## config.mk

```make
export PLATFORM = ihp-sg13g2
export DESIGN_NAME = pipe_ctrl_flat
export DESIGN_NICKNAME = d
export VERILOG_FILES = /design/src/rtl/pipe_ctrl_pkg.sv /design/src/rtl/pipe_ctrl_if.sv /design/src/rtl/pipe_ctrl_sat_counter.sv /design/src/rtl/pipe_ctrl.sv /design/src/flat_wrapper.sv
export SDC_FILE = /design/constraint.sdc
export NUM_CORES = 1
export LEC_CHECK = 0
export ABC_AREA = 1
export BUFFER_PORTS_ARGS = -buffer_cell sg13g2_buf_2
export CORE_MARGIN = 20
export CORE_UTILIZATION = 45
export CTS_CLUSTER_DIAMETER = 150
export DETAILED_ROUTE_END_ITERATION = 12
export GPL_TIMING_DRIVEN = 1
export HOLD_SLACK_MARGIN = 0.1
export PLACE_DENSITY = 0.67
export SYNTH_ARGS = -nofsm -noshare
export SYNTH_HDL_FRONTEND = slang
export SYNTH_HIERARCHICAL = 1
export SYNTH_SLANG_ARGS = --single-unit
```

## constraint.sdc

```tcl
create_clock -name clk -period 3.4 [get_ports clk]
set_input_delay 0.17 -clock clk [delete_from_list [all_inputs] [get_ports clk]]
set_output_delay 0.17 -clock clk [all_outputs]
set_load 0.05 [all_outputs]
```

## src/rtl/pipe_ctrl_pkg.sv

```systemverilog
// Shared definitions for the pipeline sequencer: stage indices, stall
// encoding and FSM state encoding.
package pipe_ctrl_pkg;

  localparam int PC_STAGE  = 0;
  localparam int IF_STAGE  = 1;
  localparam int ID_STAGE  = 2;
  localparam int EX_STAGE  = 3;
  localparam int MEM_STAGE = 4;
  localparam int WB_STAGE  = 5;
  localparam int STAGE_NUM = 6;

  localparam logic STOP    = 1'b1;
  localparam logic NO_STOP = 1'b0;
  localparam logic TRUE    = 1'b1;
  localparam logic FALSE   = 1'b0;

  typedef enum logic {
    RUN   = 1'b0,
    DRAIN = 1'b1
  } pc_state_e;

endpackage

```

## src/rtl/pipe_ctrl_if.sv

```systemverilog
// Pipeline-control bundle: per-stage stall requests and branch resolution
// from the core, stall/flush/redirect and debug counters back to it.
interface pipe_ctrl_if #(
  parameter int STAGE_NUM  = 6,
  parameter int ADDR_WIDTH = 32,
  parameter int CNT_WIDTH  = 32
);
  logic                  if_stall_req;
  logic                  id_stall_req;
  logic                  ex_stall_req;
  logic                  mem_stall_req;
  logic                  branch_req;
  logic [ADDR_WIDTH-1:0] branch_target;
  logic [STAGE_NUM-1:0]  stall;
  logic                  flush;
  logic                  redirect_valid;
  logic [ADDR_WIDTH-1:0] redirect_pc;
  logic [CNT_WIDTH-1:0]  stall_cnt;
  logic [CNT_WIDTH-1:0]  flush_cnt;

  modport master (
    output if_stall_req, id_stall_req, ex_stall_req, mem_stall_req,
    output branch_req, branch_target,
    input  stall, flush, redirect_valid, redirect_pc, stall_cnt, flush_cnt
  );

  modport slave (
    input  if_stall_req, id_stall_req, ex_stall_req, mem_stall_req,
    input  branch_req, branch_target,
    output stall, flush, redirect_valid, redirect_pc, stall_cnt, flush_cnt
  );
endinterface

```

## src/rtl/pipe_ctrl_sat_counter.sv

```systemverilog
// Free-running event counter that sticks at all-ones instead of wrapping.
module sat_counter #(
  parameter int WIDTH = 32
) (
  input  logic             clk,
  input  logic             rstn,
  input  logic             inc,
  output logic [WIDTH-1:0] cnt
);

  logic [WIDTH-1:0] cnt_q;

  // Count qualifying cycles, holding once saturated.
  always_ff @(posedge clk or negedge rstn) begin
    if (!rstn) begin
      cnt_q <= '0;
    end else if (inc && (cnt_q != '1)) begin
      cnt_q <= cnt_q + 1'b1;
    end
  end

  assign cnt = cnt_q;

endmodule

```

## src/rtl/pipe_ctrl.sv

```systemverilog
// Pipeline sequencer: merges stage stall requests into the shared stall
// vector and issues flush/PC redirect for branches resolved in EX, holding
// the redirect back while an instruction fetch is still in flight.
//
//   state | meaning
//   RUN   | normal flow; taken branch redirects at once if fetch is idle
//   DRAIN | branch accepted, waiting for the outstanding fetch to return
module pipe_ctrl
  import pipe_ctrl_pkg::*;
#(
  parameter int STAGE_NUM  = 6,
  parameter int ADDR_WIDTH = 32,
  parameter int CNT_WIDTH  = 32
) (
  input  logic          clk,
  input  logic          rstn,
  pipe_ctrl_if.slave    bus
);

  pc_state_e             state_q, state_d;
  logic [ADDR_WIDTH-1:0] target_q, target_d;
  logic [STAGE_NUM-1:0]  stall_d;
  logic [2:0]            hi_stage;
  logic                  accept;
  logic                  flush_d;
  logic                  redirect_valid_d;
  logic [ADDR_WIDTH-1:0] redirect_pc_d;

  // Highest requesting stage stops itself and everything upstream of it.
  always_comb begin
    hi_stage = 3'd0;
    if (bus.mem_stall_req)     hi_stage = 3'(MEM_STAGE);
    else if (bus.ex_stall_req) hi_stage = 3'(EX_STAGE);
    else if (bus.id_stall_req) hi_stage = 3'(ID_STAGE);
    else if (bus.if_stall_req) hi_stage = 3'(IF_STAGE);
    stall_d = '0;
    for (int i = 0; i < STAGE_NUM; i++) begin
      stall_d[i] = ((hi_stage != 3'd0) && (i <= int'(hi_stage))) ? STOP : NO_STOP;
    end
  end

  // A stalled EX re-presents its branch later, so only take it when EX moves.
  assign accept = (state_q == RUN) && (stall_d[EX_STAGE] == NO_STOP) && bus.branch_req;

  // State and held redirect target.
  always_ff @(posedge clk or negedge rstn) begin
    if (!rstn) begin
      state_q  <= RUN;
      target_q <= '0;
    end else begin
      state_q  <= state_d;
      target_q <= target_d;
    end
  end

  // Next state and combinational flush/redirect outputs.
  always_comb begin
    state_d          = state_q;
    target_d         = target_q;
    flush_d          = FALSE;
    redirect_valid_d = FALSE;
    redirect_pc_d    = (state_q == DRAIN) ? target_q : '0;
    unique case (state_q)
      RUN: begin
        if (accept) begin
          flush_d = TRUE;
          if (!bus.if_stall_req) begin
            redirect_valid_d = TRUE;
            redirect_pc_d    = bus.branch_target;
          end else begin
            target_d = bus.branch_target;
            state_d  = DRAIN;
          end
        end
      end
      DRAIN: begin
        // The returning fetch is wrong-path, so it is flushed with the redirect.
        if (stall_d[IF_STAGE] == NO_STOP) begin
          flush_d          = TRUE;
          redirect_valid_d = TRUE;
          redirect_pc_d    = target_q;
          state_d          = RUN;
        end
      end
      default: state_d = RUN;
    endcase
  end

  assign bus.stall          = stall_d;
  assign bus.flush          = flush_d;
  assign bus.redirect_valid = redirect_valid_d;
  assign bus.redirect_pc    = redirect_pc_d;

  sat_counter #(.WIDTH(CNT_WIDTH)) u_stall_cnt (
    .clk  (clk),
    .rstn (rstn),
    .inc  (stall_d[PC_STAGE] == STOP),
    .cnt  (bus.stall_cnt)
  );

  sat_counter #(.WIDTH(CNT_WIDTH)) u_flush_cnt (
    .clk  (clk),
    .rstn (rstn),
    .inc  (accept),
    .cnt  (bus.flush_cnt)
  );

endmodule

```

## src/flat_wrapper.sv

```systemverilog
// flat-port wrapper written by rule: the top's interface ports become plain ports
module pipe_ctrl_flat import pipe_ctrl_pkg::*;
#(
  parameter int STAGE_NUM  = 6,
  parameter int ADDR_WIDTH = 32,
  parameter int CNT_WIDTH  = 32
)
  (clk, rstn, bus_if_stall_req, bus_id_stall_req, bus_ex_stall_req, bus_mem_stall_req, bus_branch_req, bus_branch_target, bus_stall, bus_flush, bus_redirect_valid, bus_redirect_pc, bus_stall_cnt, bus_flush_cnt);
  pipe_ctrl_if #(.STAGE_NUM(STAGE_NUM), .ADDR_WIDTH(ADDR_WIDTH), .CNT_WIDTH(CNT_WIDTH)) bus_i ();
  input  logic clk;
  input  logic rstn;
  input wire logic [$bits(bus_i.if_stall_req)-1:0] bus_if_stall_req;
  input wire logic [$bits(bus_i.id_stall_req)-1:0] bus_id_stall_req;
  input wire logic [$bits(bus_i.ex_stall_req)-1:0] bus_ex_stall_req;
  input wire logic [$bits(bus_i.mem_stall_req)-1:0] bus_mem_stall_req;
  input wire logic [$bits(bus_i.branch_req)-1:0] bus_branch_req;
  input wire logic [$bits(bus_i.branch_target)-1:0] bus_branch_target;
  output wire logic [$bits(bus_i.stall)-1:0] bus_stall;
  output wire logic [$bits(bus_i.flush)-1:0] bus_flush;
  output wire logic [$bits(bus_i.redirect_valid)-1:0] bus_redirect_valid;
  output wire logic [$bits(bus_i.redirect_pc)-1:0] bus_redirect_pc;
  output wire logic [$bits(bus_i.stall_cnt)-1:0] bus_stall_cnt;
  output wire logic [$bits(bus_i.flush_cnt)-1:0] bus_flush_cnt;
  assign bus_i.if_stall_req = bus_if_stall_req;
  assign bus_i.id_stall_req = bus_id_stall_req;
  assign bus_i.ex_stall_req = bus_ex_stall_req;
  assign bus_i.mem_stall_req = bus_mem_stall_req;
  assign bus_i.branch_req = bus_branch_req;
  assign bus_i.branch_target = bus_branch_target;
  assign bus_stall = bus_i.stall;
  assign bus_flush = bus_i.flush;
  assign bus_redirect_valid = bus_i.redirect_valid;
  assign bus_redirect_pc = bus_i.redirect_pc;
  assign bus_stall_cnt = bus_i.stall_cnt;
  assign bus_flush_cnt = bus_i.flush_cnt;
  pipe_ctrl #(.STAGE_NUM(STAGE_NUM), .ADDR_WIDTH(ADDR_WIDTH), .CNT_WIDTH(CNT_WIDTH)) u_core (.clk(clk), .rstn(rstn), .bus(bus_i));
endmodule
```

## ihp-sg13g2_excerpts/config.mk

```make
# Some lines of ihp-sg13g2/config.mk
# The design's config.mk overrides what is set with ?=.
export DONT_USE_CELLS += \
sg13g2_lgcp_1 \
sg13g2_sighold \
sg13g2_slgcp_1 \
sg13g2_dfrbp_2
export MIN_ROUTING_LAYER    ?= Metal2
export MAX_ROUTING_LAYER    ?= Metal5
```

## ihp-sg13g2_excerpts/tech.lef

```lef
# Some lines of ihp-sg13g2/lef/sg13g2_tech.lef
LAYER Metal2
  TYPE ROUTING ;
  DIRECTION VERTICAL ;
  PITCH 0.48 ;
  WIDTH 0.20 ;
END Metal2
LAYER Metal3
  TYPE ROUTING ;
  DIRECTION HORIZONTAL ;
  PITCH 0.42 ;
  WIDTH 0.20 ;
END Metal3
LAYER Metal4
  TYPE ROUTING ;
  DIRECTION VERTICAL ;
  PITCH 0.48 ;
  WIDTH 0.20 ;
END Metal4
LAYER Metal5
  TYPE ROUTING ;
  DIRECTION HORIZONTAL ;
  PITCH 0.42 ;
  WIDTH 0.20 ;
END Metal5
# Some lines of ihp-sg13g2/lef/sg13g2_stdcell.lef
SITE CoreSite
  CLASS CORE ;
  SIZE 0.48 BY 3.78 ;
END CoreSite
```

## ihp-sg13g2_excerpts/setRC.tcl

```tcl
# Some lines of ihp-sg13g2/setRC.tcl
# kohm/um and pF/um, for estimates until the routed wires are extracted.
set_layer_rc -layer Metal2 -resistance 2.53519E-03 -capacitance 1.69121E-04
set_layer_rc -layer Metal3 -resistance 1.54329E-03 -capacitance 1.82832E-04
set_layer_rc -layer Metal4 -resistance 6.31424E-04 -capacitance 1.66454E-04
set_layer_rc -layer Metal5 -resistance 6.84051E-04 -capacitance 8.57431E-05
set_wire_rc -signal -resistance 2.07259E-03 -capacitance 1.73072E-04
set_wire_rc -clock -resistance 2.48603E-03 -capacitance 1.44812E-04
```

## ihp-sg13g2_excerpts/cells.lib

```liberty
/* An excerpt, not the whole library; the values are those that the flow read. It holds, for a
   selection of cell families, the type with the most total area after synthesis of the first run.
   It also covers part of the worst setup path after synthesis of the first run. Some of that path's
   arcs have their delay table, with only the index points near the path's slews and loads. Where
   several tables fit an arc's edges, the slowest sets its delay; tables that set no delay on this
   path are left out. Other cells, attributes and tables are omitted. */
/* ihp-sg13g2/lib/sg13g2_stdcell_typ_1p20V_25C.lib */
library (sg13g2_stdcell_typ_1p20V_25C) {
  delay_model : table_lookup;
  capacitive_load_unit (1,pf);
  leakage_power_unit : "1pW";
  time_unit : "1ns";
  voltage_unit : "1V";
  nom_temperature : 25;
  nom_voltage : 1.2;
  operating_conditions (sg13g2_stdcell_typ_1p20V_25C) {
    process : 1;
    temperature : 25;
    voltage : 1.2;
  }
  lu_table_template (TIMING_DELAY_7x7ds1) {
    variable_1 : input_net_transition;
    variable_2 : total_output_net_capacitance;
  }
  cell (sg13g2_buf_8) {
    area : 23.5872;
    pin (X) {
      direction : "output";
      function : "A";
      max_capacitance : 2.4;
      timing () {
        related_pin : "A";
        timing_sense : positive_unate;
        timing_type : combinational;
        cell_rise (TIMING_DELAY_7x7ds1) {
          index_1 ("0.0186, 0.0966");
          index_2 ("0.001, 0.1872, 0.312");
          values ( \
            "0.0558704, 0.128711, 0.172578", \
            "0.0936785, 0.167695, 0.211413" \
          );
        }
      }
    }
    pin (A) {
      direction : "input";
      capacitance : 0.00856578;
      rise_capacitance : 0.00870885;
      fall_capacitance : 0.00842272;
    }
  }
  cell (sg13g2_dfrbpq_1) {
    area : 48.9888;
    cell_leakage_power : 510.516;
    pin (Q) {
      direction : "output";
      function : "IQ";
      max_capacitance : 0.3;
      timing () {
        related_pin : "CLK";
        timing_sense : non_unate;
        timing_type : rising_edge;
        cell_rise (TIMING_DELAY_7x7ds1) {
          index_1 ("0.0186, 0.0966, 0.174");
          index_2 ("0.039, 0.0648");
          values ( \
            "0.264872, 0.336742", \
            "0.303134, 0.374646", \
            "0.328671, 0.400172" \
          );
        }
      }
    }
    pin (CLK) {
      direction : "input";
      capacitance : 0.00276968;
      rise_capacitance : 0.00296935;
      fall_capacitance : 0.00253673;
    }
    pin (D) {
      direction : "input";
      capacitance : 0.00141962;
      rise_capacitance : 0.00140953;
      fall_capacitance : 0.00142972;
    }
    pin (RESET_B) {
      direction : "input";
      capacitance : 0.00508666;
      rise_capacitance : 0.00509659;
      fall_capacitance : 0.00507838;
    }
    ff (IQ,IQN) {
      clear : "RESET_B'";
      clocked_on : "CLK";
      next_state : "D";
    }
  }
  cell (sg13g2_nand2_1) {
    area : 7.2576;
    cell_leakage_power : 81.2456;
    pin (Y) {
      direction : "output";
      function : "!(A*B)";
      max_capacitance : 0.3;
    }
    pin (A) {
      direction : "input";
      capacitance : 0.00288593;
      rise_capacitance : 0.00292764;
      fall_capacitance : 0.00284422;
    }
    pin (B) {
      direction : "input";
      capacitance : 0.00297812;
      rise_capacitance : 0.00309603;
      fall_capacitance : 0.0028602;
    }
  }
  cell (sg13g2_nand2_2) {
    area : 10.8864;
    pin (Y) {
      direction : "output";
      function : "!(A*B)";
      max_capacitance : 0.6;
      timing () {
        related_pin : "A";
        timing_sense : negative_unate;
        timing_type : combinational;
        cell_fall (TIMING_DELAY_7x7ds1) {
          index_1 ("0.174, 0.3294");
          index_2 ("0.001, 0.0468");
          values ( \
            "0.0604594, 0.205843", \
            "0.0763355, 0.262417" \
          );
        }
      }
    }
    pin (A) {
      direction : "input";
      capacitance : 0.00559162;
      rise_capacitance : 0.00568422;
      fall_capacitance : 0.00549903;
    }
    pin (B) {
      direction : "input";
      capacitance : 0.00571313;
      rise_capacitance : 0.00595231;
      fall_capacitance : 0.00547395;
    }
  }
  cell (sg13g2_nor3_2) {
    area : 16.3296;
    pin (Y) {
      direction : "output";
      function : "!(A+B+C)";
      max_capacitance : 0.6;
      timing () {
        related_pin : "C";
        timing_sense : negative_unate;
        timing_type : combinational;
        cell_rise (TIMING_DELAY_7x7ds1) {
          index_1 ("0.0186, 0.0966, 0.174, 0.3294, 0.6408");
          index_2 ("0.001, 0.0468");
          values ( \
            "0.0462979, 0.253526", \
            "0.0695274, 0.282839", \
            "0.0837911, 0.313448", \
            "0.103388, 0.372808", \
            "0.131708, 0.469908" \
          );
        }
      }
    }
    pin (A) {
      direction : "input";
      capacitance : 0.00575969;
      rise_capacitance : 0.00569391;
      fall_capacitance : 0.00582547;
    }
    pin (B) {
      direction : "input";
      capacitance : 0.0057518;
      rise_capacitance : 0.00575015;
      fall_capacitance : 0.00575344;
    }
    pin (C) {
      direction : "input";
      capacitance : 0.00557185;
      rise_capacitance : 0.00574315;
      fall_capacitance : 0.00540054;
    }
  }
  cell (sg13g2_xnor2_1) {
    area : 14.5152;
    cell_leakage_power : 194.767;
    pin (Y) {
      direction : "output";
      function : "!(A^B)";
      max_capacitance : 0.3;
      timing () {
        related_pin : "B";
        timing_sense : positive_unate;
        timing_type : combinational;
        when : "A";
        cell_rise (TIMING_DELAY_7x7ds1) {
          index_1 ("0.0186, 0.0966");
          index_2 ("0.001, 0.0234");
          values ( \
            "0.0680719, 0.134896", \
            "0.100331, 0.168662" \
          );
        }
      }
    }
    pin (A) {
      direction : "input";
      capacitance : 0.00562179;
      rise_capacitance : 0.00565498;
      fall_capacitance : 0.0055886;
    }
    pin (B) {
      direction : "input";
      capacitance : 0.00508831;
      rise_capacitance : 0.00510961;
      fall_capacitance : 0.00506701;
    }
  }
}
```

* Use of the excerpt's cells after synthesis of the first run
Instances and area:
- dfrbpq_1 | number 97, total area 4751.9 µm²
- nand2_1 | number 232, total area 1683.8 µm²
- xnor2_1 | number 26, total area 377.4 µm²
- buf_8 | number 14, total area 330.2 µm²
- nor3_2 | number 8, total area 130.6 µm²
- nand2_2 | number 11, total area 119.8 µm²
- other types (19) | number 310, total area 2796.0 µm²
- total | number 698, total area 10189.7 µm²

* Slew, load and delay along the worst setup path after synthesis of the first run
No wires, ideal clock.
Launch: path kind register to register, clock arrival at the launching flip-flop 0.0000 ns
Arcs:
- dfrbpq_1 | timing arc CLK to Q, transitions rise to rise, input slew 0.0000 ns, fanout 4, output load 0.0643 pF, cell delay 0.3262 ns
- nand2_2 | timing arc A to Y, transitions rise to fall, input slew 0.2669 ns, fanout 3, output load 0.0136 pF, cell delay 0.1167 ns
- nor3_2 | timing arc C to Y, transitions fall to rise, input slew 0.0907 ns, fanout 4, output load 0.0140 pF, cell delay 0.1284 ns
- nand4_1 | timing arc A to Y, transitions rise to fall, input slew 0.1314 ns, fanout 3, output load 0.0133 pF, cell delay 0.1976 ns
- nor3_2 | timing arc C to Y, transitions fall to rise, input slew 0.2041 ns, fanout 1, output load 0.0029 pF, cell delay 0.0975 ns
- nand3_1 | timing arc A to Y, transitions rise to fall, input slew 0.0835 ns, fanout 5, output load 0.0190 pF, cell delay 0.1820 ns
- nor3_2 | timing arc C to Y, transitions fall to rise, input slew 0.1983 ns, fanout 2, output load 0.0058 pF, cell delay 0.1118 ns
- nand3_1 | timing arc A to Y, transitions rise to fall, input slew 0.0993 ns, fanout 3, output load 0.0133 pF, cell delay 0.1513 ns
- nor3_2 | timing arc C to Y, transitions fall to rise, input slew 0.1570 ns, fanout 6, output load 0.0199 pF, cell delay 0.1739 ns
- nand4_1 | timing arc A to Y, transitions rise to fall, input slew 0.1734 ns, fanout 1, output load 0.0036 pF, cell delay 0.1244 ns
- buf_4 | timing arc A to X, transitions fall to fall, input slew 0.1070 ns, fanout 9, output load 0.0284 pF, cell delay 0.1226 ns
- nand2_2 | timing arc A to Y, transitions fall to rise, input slew 0.0390 ns, fanout 6, output load 0.0234 pF, cell delay 0.0607 ns
- buf_8 | timing arc A to X, transitions rise to rise, input slew 0.0728 ns, fanout 10, output load 0.0315 pF, cell delay 0.0942 ns
- xnor2_1 | timing arc B to Y, transitions rise to rise, input slew 0.0314 ns, fanout 1, output load 0.0014 pF, cell delay 0.0746 ns
End of the path: data arrival time 1.9619 ns, required time 3.2679 ns, path slack 1.3060 ns

==> summary.txt, run 1 <==
Worst setup path
  – Cell breakdown of the critical path: nand2_2 > nor3_2 > nand4_1 > nor3_2 > nand3_1 > nor3_2 > nand3_1 > nor3_2 > nand4_1 > buf_1 > buf_1 > buf_1 > buf_1 > nand2_1 > nor2b_1
  – Crit end category: flop
  – Req. time, crit path: roughly 3600 ps
  – CP max stage cell: nand4_1
  – CP Launch Type: flop
  – Worst-path maximum fanout: 8
  – Crit path buffers/inverters: 4
  – Worst-case reg-to-reg path depth: 15
  – Worst reg2reg startpoint: u_core/u_flush_cnt/cnt[0]$_DFFE_PN0P_
  – Worst path arrival time: 2940 ps
  – Critical R2R Capture: u_core/u_flush_cnt/cnt[9]$_DFFE_PN0P_
  – Type of the worst setup path: flop to flop
  – CP peak stage delay: 370 ps
  – Reg-to-reg slack, setup: 640 ps
  – CP top delay family: simple AND/OR/NAND/NOR gates
  – Worst Setup SP: u_core/u_flush_cnt/cnt[0]$_DFFE_PN0P_

Power
  – Max VDD drop: 12.1 mV
  – Power Dens Cells: 274 nW/um2
  – Overall power: 3.48 mW
  – LEAKAGE: 671 nW

STA
  – Pins over their fanout limit: 1
  – Maximum clock frequency: 362 MHz
  – Final setup TNS: 0 ps
  – Worst slew margin: a little over four fifths
  – Hold Violations, Final: 0
  – Max-slew violation count: 0
  – RSZ-0062 raised after global routing: no
  – Final Cycle Share: between 80% and 90%
  – Worst setup margin: 637 ps
  – Tmin final: 2760 ps
  – Clock Skew: 8.90 ps
  – Tightest Pin Transition: 377 ps
  – Setup Viol. Count Final: 0

Cells and area
  – Layout cell share with drive strength beyond 1: 19.3%
  – Layout net count: 957
  – Synth-to-Final Area Change: 24.9%
  – N_diodes: 0
  – Fill cell count: 1202

Synthesis
  – Cells after synthesis: approximately 700
  – Cell variety after synth: 25
  – Synth Warn #: 6
  – Yosys top cell by area: dfrbpq_1
  – Syn avg cell area: 14.6 um2
  – Post-Syn Area: about 10000 um2
  – Net Count, Synth: 737
  – Most common cell in the synthesized netlist: nand2_1
  – Most frequent cells after synthesis: 232 x nand2_1, 97 x dfrbpq_1, 69 x nand4_1, 48 x inv_1, 42 x nand3_1
  – Largest cells by area after synthesis: dfrbpq_1 47%, nand2_1 17%, nand4_1 7.4%
  – Post-synthesis register bit count: 97
  – Post-synthesis sequential area ratio: a little under half
  – Top-area cell type share of the netlist area: about 47%
  – Ys flop type: dfrbpq_1

Global routing
  – Overflow after GRT: 0
  – First-pass GRT wire length: 33.7 mm
  – Initial antenna violation count: 0
  – Largest net degree at the start of global routing: 17
  – Vias in the first global route: 5313
  – GRT Overall Usage: just under 8%

Die
  – Die height: 190 um
  – Tap Cells: 0
  – Die Area: about 36000 um2
  – Row count: 39
  – Core Footprint: approximately 22000 um2
  – Initial Util: 46.0%
  – Die W: 190 um
  – I/O Pins: roughly 140

Clock network
  – Clock Latency Late Sink: ~300 ps
  – Clock-pin transition on the worst setup and hold timing paths: 30 ps
  – Number of buffers created by CTS: 17
  – CTS Hold Bufs: 32
  – Clock sink total: 97
  – Clk Tree Root Cell: buf_8
  – H-tree levels: 4
  – Max Buffers Root-to-Sink: 2
  – Setup bufs post-CTS: 0
  – TritonCTS clock tree: done
  – CTS resizes: 0

Outcome
  – Failing checks: max-fanout violations
  – Status: finished, violations left

Routing
  – Via count: 5378
  – DRT antenna net count: 0
  – Post-detailed-route DRC marker count: 0
  – DR WL/cell: 23.1 um
  – Via density: 5.78
  – TritonRoute pass-1 iters: 6
  – Post-Route WL: 21.5 mm
  – DRT iter0 DRCs: 369

Worst hold path
  – HP Class: input port to async pin

Run
  – Max_cap viols: 0

Placed design
  – Worst slack at placement: 688 ps
  – HPWL after DPL: 16.8 mm
  – Routability cong.: 0.581
  – Port buffer count: between 100 and 150
## per-stage QoR
step / instance area (um2) / cells / hold slack [ps] / util (%)
after detailed placement: 11400 / 866 / 280 / 51.3
after floorplan: 10200 / 698 / 265 / -
after global placement: 11400 / 866 / 277 / 51.3
after global routing: 12700 / 931 / 107 / 57.5
after CTS: 12700 / 930 / 101 / 57.4
final: 12700 / 931 / 117 / 57.5
## sequential cells by signal, summed over array words and instances, names as in the netlist
register	count
u_core/u_stall_cnt/cnt	32
u_core/state_q	1
u_core/u_flush_cnt/cnt	32
u_core/target_q	32
## worst max path at each step
stage	end	slack (ps)	cells after the start
2_1_floorplan	u_core/u_stall_cnt/cnt[0]$_DFFE_PN0P_	1310	13
3_3_place_gp	u_core/u_flush_cnt/cnt[9]$_DFFE_PN0P_	820	15
3_5_place_dp	u_core/u_flush_cnt/cnt[9]$_DFFE_PN0P_	690	15
4_1_cts	u_core/u_flush_cnt/cnt[9]$_DFFE_PN0P_	680	15
5_1_grt	u_core/u_flush_cnt/cnt[9]$_DFFE_PN0P_	340	15
6_report	u_core/u_flush_cnt/cnt[9]$_DFFE_PN0P_	640	15
## final cells by class
type | instances | area (um2) | share of cell area (%)
Inverter | 49 | 269 | 2.11
Sequential cell | 97 | 4750 | 37.3
Clock buffer | 17 | 749 | 5.89
Multi-Input combinational cell | 502 | 4500 | 35.4
Clock inverter | 15 | 81.6 | 0.641
Timing Repair Buffer | 250 | 2370 | 18.6
Tie cell | 1 | 7.26 | 0.0570
## logic make-up after synthesis
logic type | count (synthesis) | synth area share [%]
xor gates and xnor gates | 32 | 4.56
other | 1 | 0.0712
AOI/OAI and AO/OA | 32 | 2.85
DFF | 97 | 46.6
and+or+nand+nor | 438 | 36.8
buffers and inverters | 98 | 9.10
## layout by cell type (no fill, tap or decap), drive strengths merged
cell type / n
nor2: 24
and2: 6
nand2: 243
nand3: 42
nor4: 4
and3: 4
xor2: 6
nand3b: 2
dlygate4sd3: 33
xnor2: 26
dfrbpq: 97
buf: 234
a21oi: 28
nor2b: 24
inv: 64
nand4: 69
nor3: 20
o21ai: 4
tielo: 1
## power breakdown
group / switching (mW) / internal (mW) / total [mW]
Clock: 0.350 / 0.717 / 1.07
Sequential: 0.0705 / 1.73 / 1.80
Combinational: 0.412 / 0.204 / 0.617
## routing by layer
| metal | routed length, um | share of wire (%) | GRT usage (%) |
|---|---|---|---|
| Metal4 | 638 | 3.0 | 0.0989 |
| Metal5 | 5 | 0.023 | 0 |
| Metal2 | 10900 | 51 | 19.8 |
| Metal3 | 9920 | 46 | 12.5 |
Note: power is estimated with default switching activity, not from simulation.
==> run 2: changes to the inputs <==
==> constraint.sdc (replaced) <==
create_clock -name clk -period 2.6 [get_ports clk]
set_input_delay 0.13 -clock clk [delete_from_list [all_inputs] [get_ports clk]]
set_output_delay 0.13 -clock clk [all_outputs]
set_load 0.05 [all_outputs]
==> summary.txt, run 2 (synthesis gave the netlist of run 1 again) <==
Worst setup path
  – Type of the worst setup path: flop to flop
  – CP Launch Type: flop
  – Worst path arrival time: about 2500 ps
  – Crit end category: flop
  – Req. time, crit path: approximately 2800 ps
  – Worst-path maximum fanout: 8

Placed design
  – Port buffer count: 141
  – HPWL after DPL: between 15 and 20 mm
  – Routability cong.: 0.581

Routing
  – DRT antenna net count: 0
  – Post-Route WL: 21.9 mm
  – TritonRoute pass-1 iters: 5
  – Via density: around 5.7
  – DRT iter0 DRCs: 263
  – Via count: 5427
  – DR WL/cell: about 23 um
  – Post-detailed-route DRC marker count: 0

Global routing
  – GRT Overall Usage: 8.18%
  – Overflow after GRT: 0
  – Initial antenna violation count: 0
  – First-pass GRT wire length: 34.8 mm
  – Largest net degree at the start of global routing: 17
  – Vias in the first global route: 5405

STA
  – Tightest Pin Transition: 245 ps
  – Maximum clock frequency: 439 MHz
  – Pins over their fanout limit: 1
  – Tmin final: 2280 ps
  – Clock Skew: 10.7 ps
  – Final setup TNS: 0 ps
  – RSZ-0062 raised after global routing: no
  – Setup Viol. Count Final: 0
  – Final Cycle Share: between 80% and 90%
  – Hold Violations, Final: 0
  – WHS: approximately 120 ps
  – Worst slew margin: 90.2%
  – Max-slew violation count: 0

Cells and area
  – Multi-input gate area: approximately 4500 um2
  – Synth-to-Final Area Change: 26.1%
  – Fin util: 58.0%
  – Layout cell share with drive strength beyond 1: 19.2%
  – Fill cell count: 1219
  – Most common cell after layout, fill and taps aside: nand2_1
  – Highest-count cells in the layout ignoring fill and taps: 232 x nand2_1, 142 x buf_2, 97 x dfrbpq_1, 87 x buf_1, 69 x nand4_1
  – FF+latch area: 4750 um2
  – Layout net count: 971
  – N_diodes: 0

Die
  – Tap Cells: 0
  – Die height: 190 um
  – Initial Util: 46.0%
  – I/O Pins: 143
  – Die Area: 36300 um2
  – Row count: 39
  – Core Footprint: 22100 um2
  – Die W: 190 um

Worst hold path
  – HP Class: input port to flop

Run
  – Max_cap viols: 0

Clock network
  – Number of buffers created by CTS: 17
  – Clock-pin transition on the worst setup and hold timing paths: 30 ps
  – CTS resizes: 0
  – Clock sink total: between 90 and 100
  – Max Buffers Root-to-Sink: 2
  – Clock Latency Late Sink: 300 ps
  – H-tree levels: 4
  – TritonCTS clock tree: done
  – Clk Tree Root Cell: buf_8

Outcome
  – Failing checks: max-fanout violations
  – Status: finished, violations left

Power
  – Power Dens Cells: 354 nW/um2
  – Max VDD drop: between 9 and 10 mV
  – LEAKAGE: 657 nW
[run 2: layout make-up]
class,count,share of cell area [%]
clock buffers,17,5.83
clock inverters,15,0.635
inverters,49,2.09
multi-input cells,502,35.0
flip-flops and latches,97,37.0
tie cells,1,0.0565
repair buffers,264,19.4
[run 2: path summary, 6_finish.rpt]
check,from,to,slack (ps),cells past startpoint
max,u_core/u_flush_cnt/cnt[0]$_DFFE_PN0P_,u_core/u_flush_cnt/cnt[24]$_DFFE_PN0P_,320,14
min,bus_branch_req,u_core/target_q[11]$_DFFE_PN0P_,120,5
max reg2reg,u_core/u_flush_cnt/cnt[0]$_DFFE_PN0P_,u_core/u_flush_cnt/cnt[24]$_DFFE_PN0P_,320,14
min reg2reg,u_core/target_q[25]$_DFFE_PN0P_,u_core/target_q[25]$_DFFE_PN0P_,290,2
max in group asynchronous,rstn,u_core/target_q[10]$_DFFE_PN0P_,1400,5
min in group asynchronous,rstn,u_core/u_stall_cnt/cnt[10]$_DFFE_PN0P_,440,2
[run 2: metrics by stage]
stage | setup slack (ps) | cell area (um2) | total power, mW | std cells
2_1_floorplan | 506 | 10200 | 2.92 | 698
3_3_place_gp | 315 | 11400 | 3.14 | 872
3_5_place_dp | 190 | 11400 | 3.15 | 874
4_1_cts | 170 | 12800 | 4.59 | 941
5_1_grt | 53.5 | 12900 | 4.73 | 945
6_report | 320 | 12900 | 4.55 | 945
[run 2: critical path: stages, from the launching register on]
cell and delay, ps:
dfrbpq_1 230, nand2_2 90, nor3_2 150, nand4_1 240, nor3_2 110, nand3_1 130
nor3_2 100, nand3_1 170, nor3_2 210, nand4_1 180, buf_1 180, buf_1 160
buf_1 110, nand3_1 40, nand2_1 60
[run 2: routing by layer]
layer	global-route usage (%)	routed length (um)
Metal2	20.3	11200
Metal4	0.111	459
Metal3	13.1	10200
Metal5	0	3
[run 2: timing repair]
| action | 4_1_cts | 5_1_grt |
|---|---|---|
| setup endpoints to repair | 0 | 7 |
| setup buffers | 0 | 4 |
| endpoints found under the hold margin | 35 | 0 |
| hold buffers | 35 | 0 |
[run 2: report_power, final]
group	switching (mW)	internal, mW	total (mW)
clock network	0.452	0.938	1.39
registers	0.0941	2.26	2.35
logic	0.539	0.267	0.806
total	1.09	3.46	4.55
==> run 3: changes to the inputs <==
==> constraint.sdc (replaced) <==
create_clock -name clk -period 2.42 [get_ports clk]
set_input_delay 0.121 -clock clk [delete_from_list [all_inputs] [get_ports clk]]
set_output_delay 0.121 -clock clk [all_outputs]
set_load 0.05 [all_outputs]
==> summary.txt, run 3 (synthesis gave the netlist of run 1 again) <==
Worst setup path
  – Req. time, crit path: 2600 ps
  – Most common cell on crit path: nor3_2
  – Type of the worst setup path: flop to flop
  – Crit path buffers/inverters: 2
  – Worst Setup SP: u_core/u_flush_cnt/cnt[0]$_DFFE_PN0P_
  – CP peak stage delay: 230 ps
  – Worst-path maximum fanout: 8
  – Worst-case reg-to-reg path depth: 14
  – Crit end category: flop
  – CP top delay family: simple AND/OR/NAND/NOR gates
  – CP Launch Type: flop
  – Reg-to-reg slack, setup: 250 ps
  – Worst reg2reg startpoint: u_core/u_flush_cnt/cnt[0]$_DFFE_PN0P_
  – CP max stage cell: nand4_1
  – Cell breakdown of the critical path: nand2_2 > nor3_2 > nand4_1 > nor3_2 > nand3_1 > nor3_2 > nand3_1 > nor3_2 > nand4_1 > buf_2 > nand2_2 > buf_1 > nand2_1 > nand2_1
  – Critical R2R Capture: u_core/u_flush_cnt/cnt[12]$_DFFE_PN0P_
  – Worst path arrival time: 2350 ps

Power
  – Max VDD drop: 5.12 mV
  – LEAKAGE: 649 nW
  – Power Dens Cells: 382 nW/um2

Cells and area
  – Layout cell share with drive strength beyond 1: 19.5%
  – N_diodes: 0
  – Synth-to-Final Area Change: 26.1%
  – Highest-count cells in the layout ignoring fill and taps: 232 x nand2_1, 145 x buf_2, 97 x dfrbpq_1, 83 x buf_1, 69 x nand4_1
  – Final non-filler cell total: 944
  – Most common cell after layout, fill and taps aside: nand2_1
  – Layout net count: 970

Clock network
  – Number of buffers created by CTS: 17
  – TritonCTS clock tree: done
  – H-tree levels: 4
  – Clk Tree Root Cell: buf_8
  – Clock Latency Late Sink: around 300 ps
  – Clock sink total: 97
  – Max Buffers Root-to-Sink: 2
  – Clock-pin transition on the worst setup and hold timing paths: 30 ps

Global routing
  – First-pass GRT wire length: 35.2 mm
  – GRT Overall Usage: 8.20%
  – Initial antenna violation count: 0
  – Overflow after GRT: 0
  – Largest net degree at the start of global routing: 17
  – Vias in the first global route: ~5.5k

STA
  – Hold Violations, Final: 0
  – Final Cycle Share: between 80 and 90%
  – Max-slew violation count: 0
  – Worst slew margin: 84.9%
  – Setup Viol. Count Final: 0
  – Maximum clock frequency: 460 MHz
  – Final setup TNS: 0 ps
  – Clock Skew: roughly 3.8 ps
  – Pins over their fanout limit: 1
  – Tmin final: 2170 ps
  – Tightest Pin Transition: 378 ps

Die
  – Die height: 190 um
  – Core Footprint: about 22000 um2
  – Tap Cells: 0
  – I/O Pins: 143
  – Row count: 39
  – Die Area: 36300 um2
  – Initial Util: 46.0%
  – Die W: 190 um

Worst hold path
  – Hold Path Origin: bus_branch_req
  – Hold path endpoint: u_core/target_q[12]$_DFFE_PN0P_
  – HP Class: input port to flop
  – Min-Delay Path Depth: 5

Placed design
  – Port buffer count: 141
  – Routability cong.: 0.580
  – Placed insts: around 870
  – HPWL after DPL: 17.4 mm

Routing
  – DRT antenna net count: 0
  – Post-detailed-route DRC marker count: 0
  – Post-Route WL: 22.0 mm
  – DR WL/cell: 23.3 um
  – DRT iter0 DRCs: between 200 and 300
  – Via count: 5339
  – TritonRoute pass-1 iters: 4
  – Via density: 5.66

Run
  – Max_cap viols: 0

Outcome
  – Failing checks: max-fanout violations
  – Status: finished, violations left
==> run 3: changes by cell type in the layout (fill, tap and decap cells not counted), sizes merged <==
cell and change:
buf -1
==> run 3: routing by layer <==
layer / vias up / track usage, % / wire (um) / share of wire, %
Metal4: 0 / 0.173 / 583 / 2.7
Metal2: 2363 / 20.3 / 11300 / 51
Metal1: 2844 / - / - / -
Metal5: - / 0 / 0 / 0
Metal3: 132 / 13.2 / 10100 / 46
==> run 3: worst max-delay path by stage <==
stage / end / slack [ps] / depth (start not counted)
6_report: u_core/u_flush_cnt/cnt[12]$_DFFE_PN0P_ / 250 / 14
3_3_place_gp: u_core/u_flush_cnt/cnt[23]$_DFFE_PN0P_ / 320 / 14
5_1_grt: u_core/u_flush_cnt/cnt[22]$_DFFE_PN0P_ / -8 / 14
3_5_place_dp: u_core/u_stall_cnt/cnt[9]$_DFFE_PN0P_ / 180 / 13
4_1_cts: u_core/u_stall_cnt/cnt[9]$_DFFE_PN0P_ / 150 / 13
2_1_floorplan: u_core/u_stall_cnt/cnt[0]$_DFFE_PN0P_ / 330 / 13
==> run 3: repair_timing <==
item,4_1_cts,5_1_grt
gates resized for setup,0,2
endpoints found under the setup margin,0,38
hold endpoints to repair,35,0
setup buffers,0,5
hold buffers,35,0
==> run 3: where the power goes <==
| group | internal [mW] | switching (mW) |
|---|---|---|
| Combinational | 0.288 | 0.575 |
| Sequential | 2.43 | 0.104 |
| Clock | 1.01 | 0.501 |
==> run 3: metrics by stage <==
stage	util, %	setup WS [ps]	total power [mW]	instance area (um2)	hold WS [ps]
3_5_place_dp	51.5	181	3.39	11400	278
3_3_place_gp	51.5	319	3.37	11400	277
4_1_cts	57.8	149	4.94	12800	105
6_report	58.0	246	4.90	12900	122
5_1_grt	58.0	-8.15	5.08	12900	119
2_1_floorplan	-	326	3.14	10200	218
==> run 3: worst min-delay path, stage by stage <==
cell     delay [ps]
buf_2            60
inv_1            40
nor2_2           60
nand4_1          50
nand2_1          50
==> run 3: area by class of cell <==
class | instances | area [um2]
Inverter | 49 | 269
Fill cell | 1257 | 9300
Multi-Input combinational cell | 502 | 4500
Sequential cell | 97 | 4750
Timing Repair Buffer | 263 | 2490
Tie cell | 1 | 7.26
Clock buffer | 17 | 749
Clock inverter | 15 | 81.6
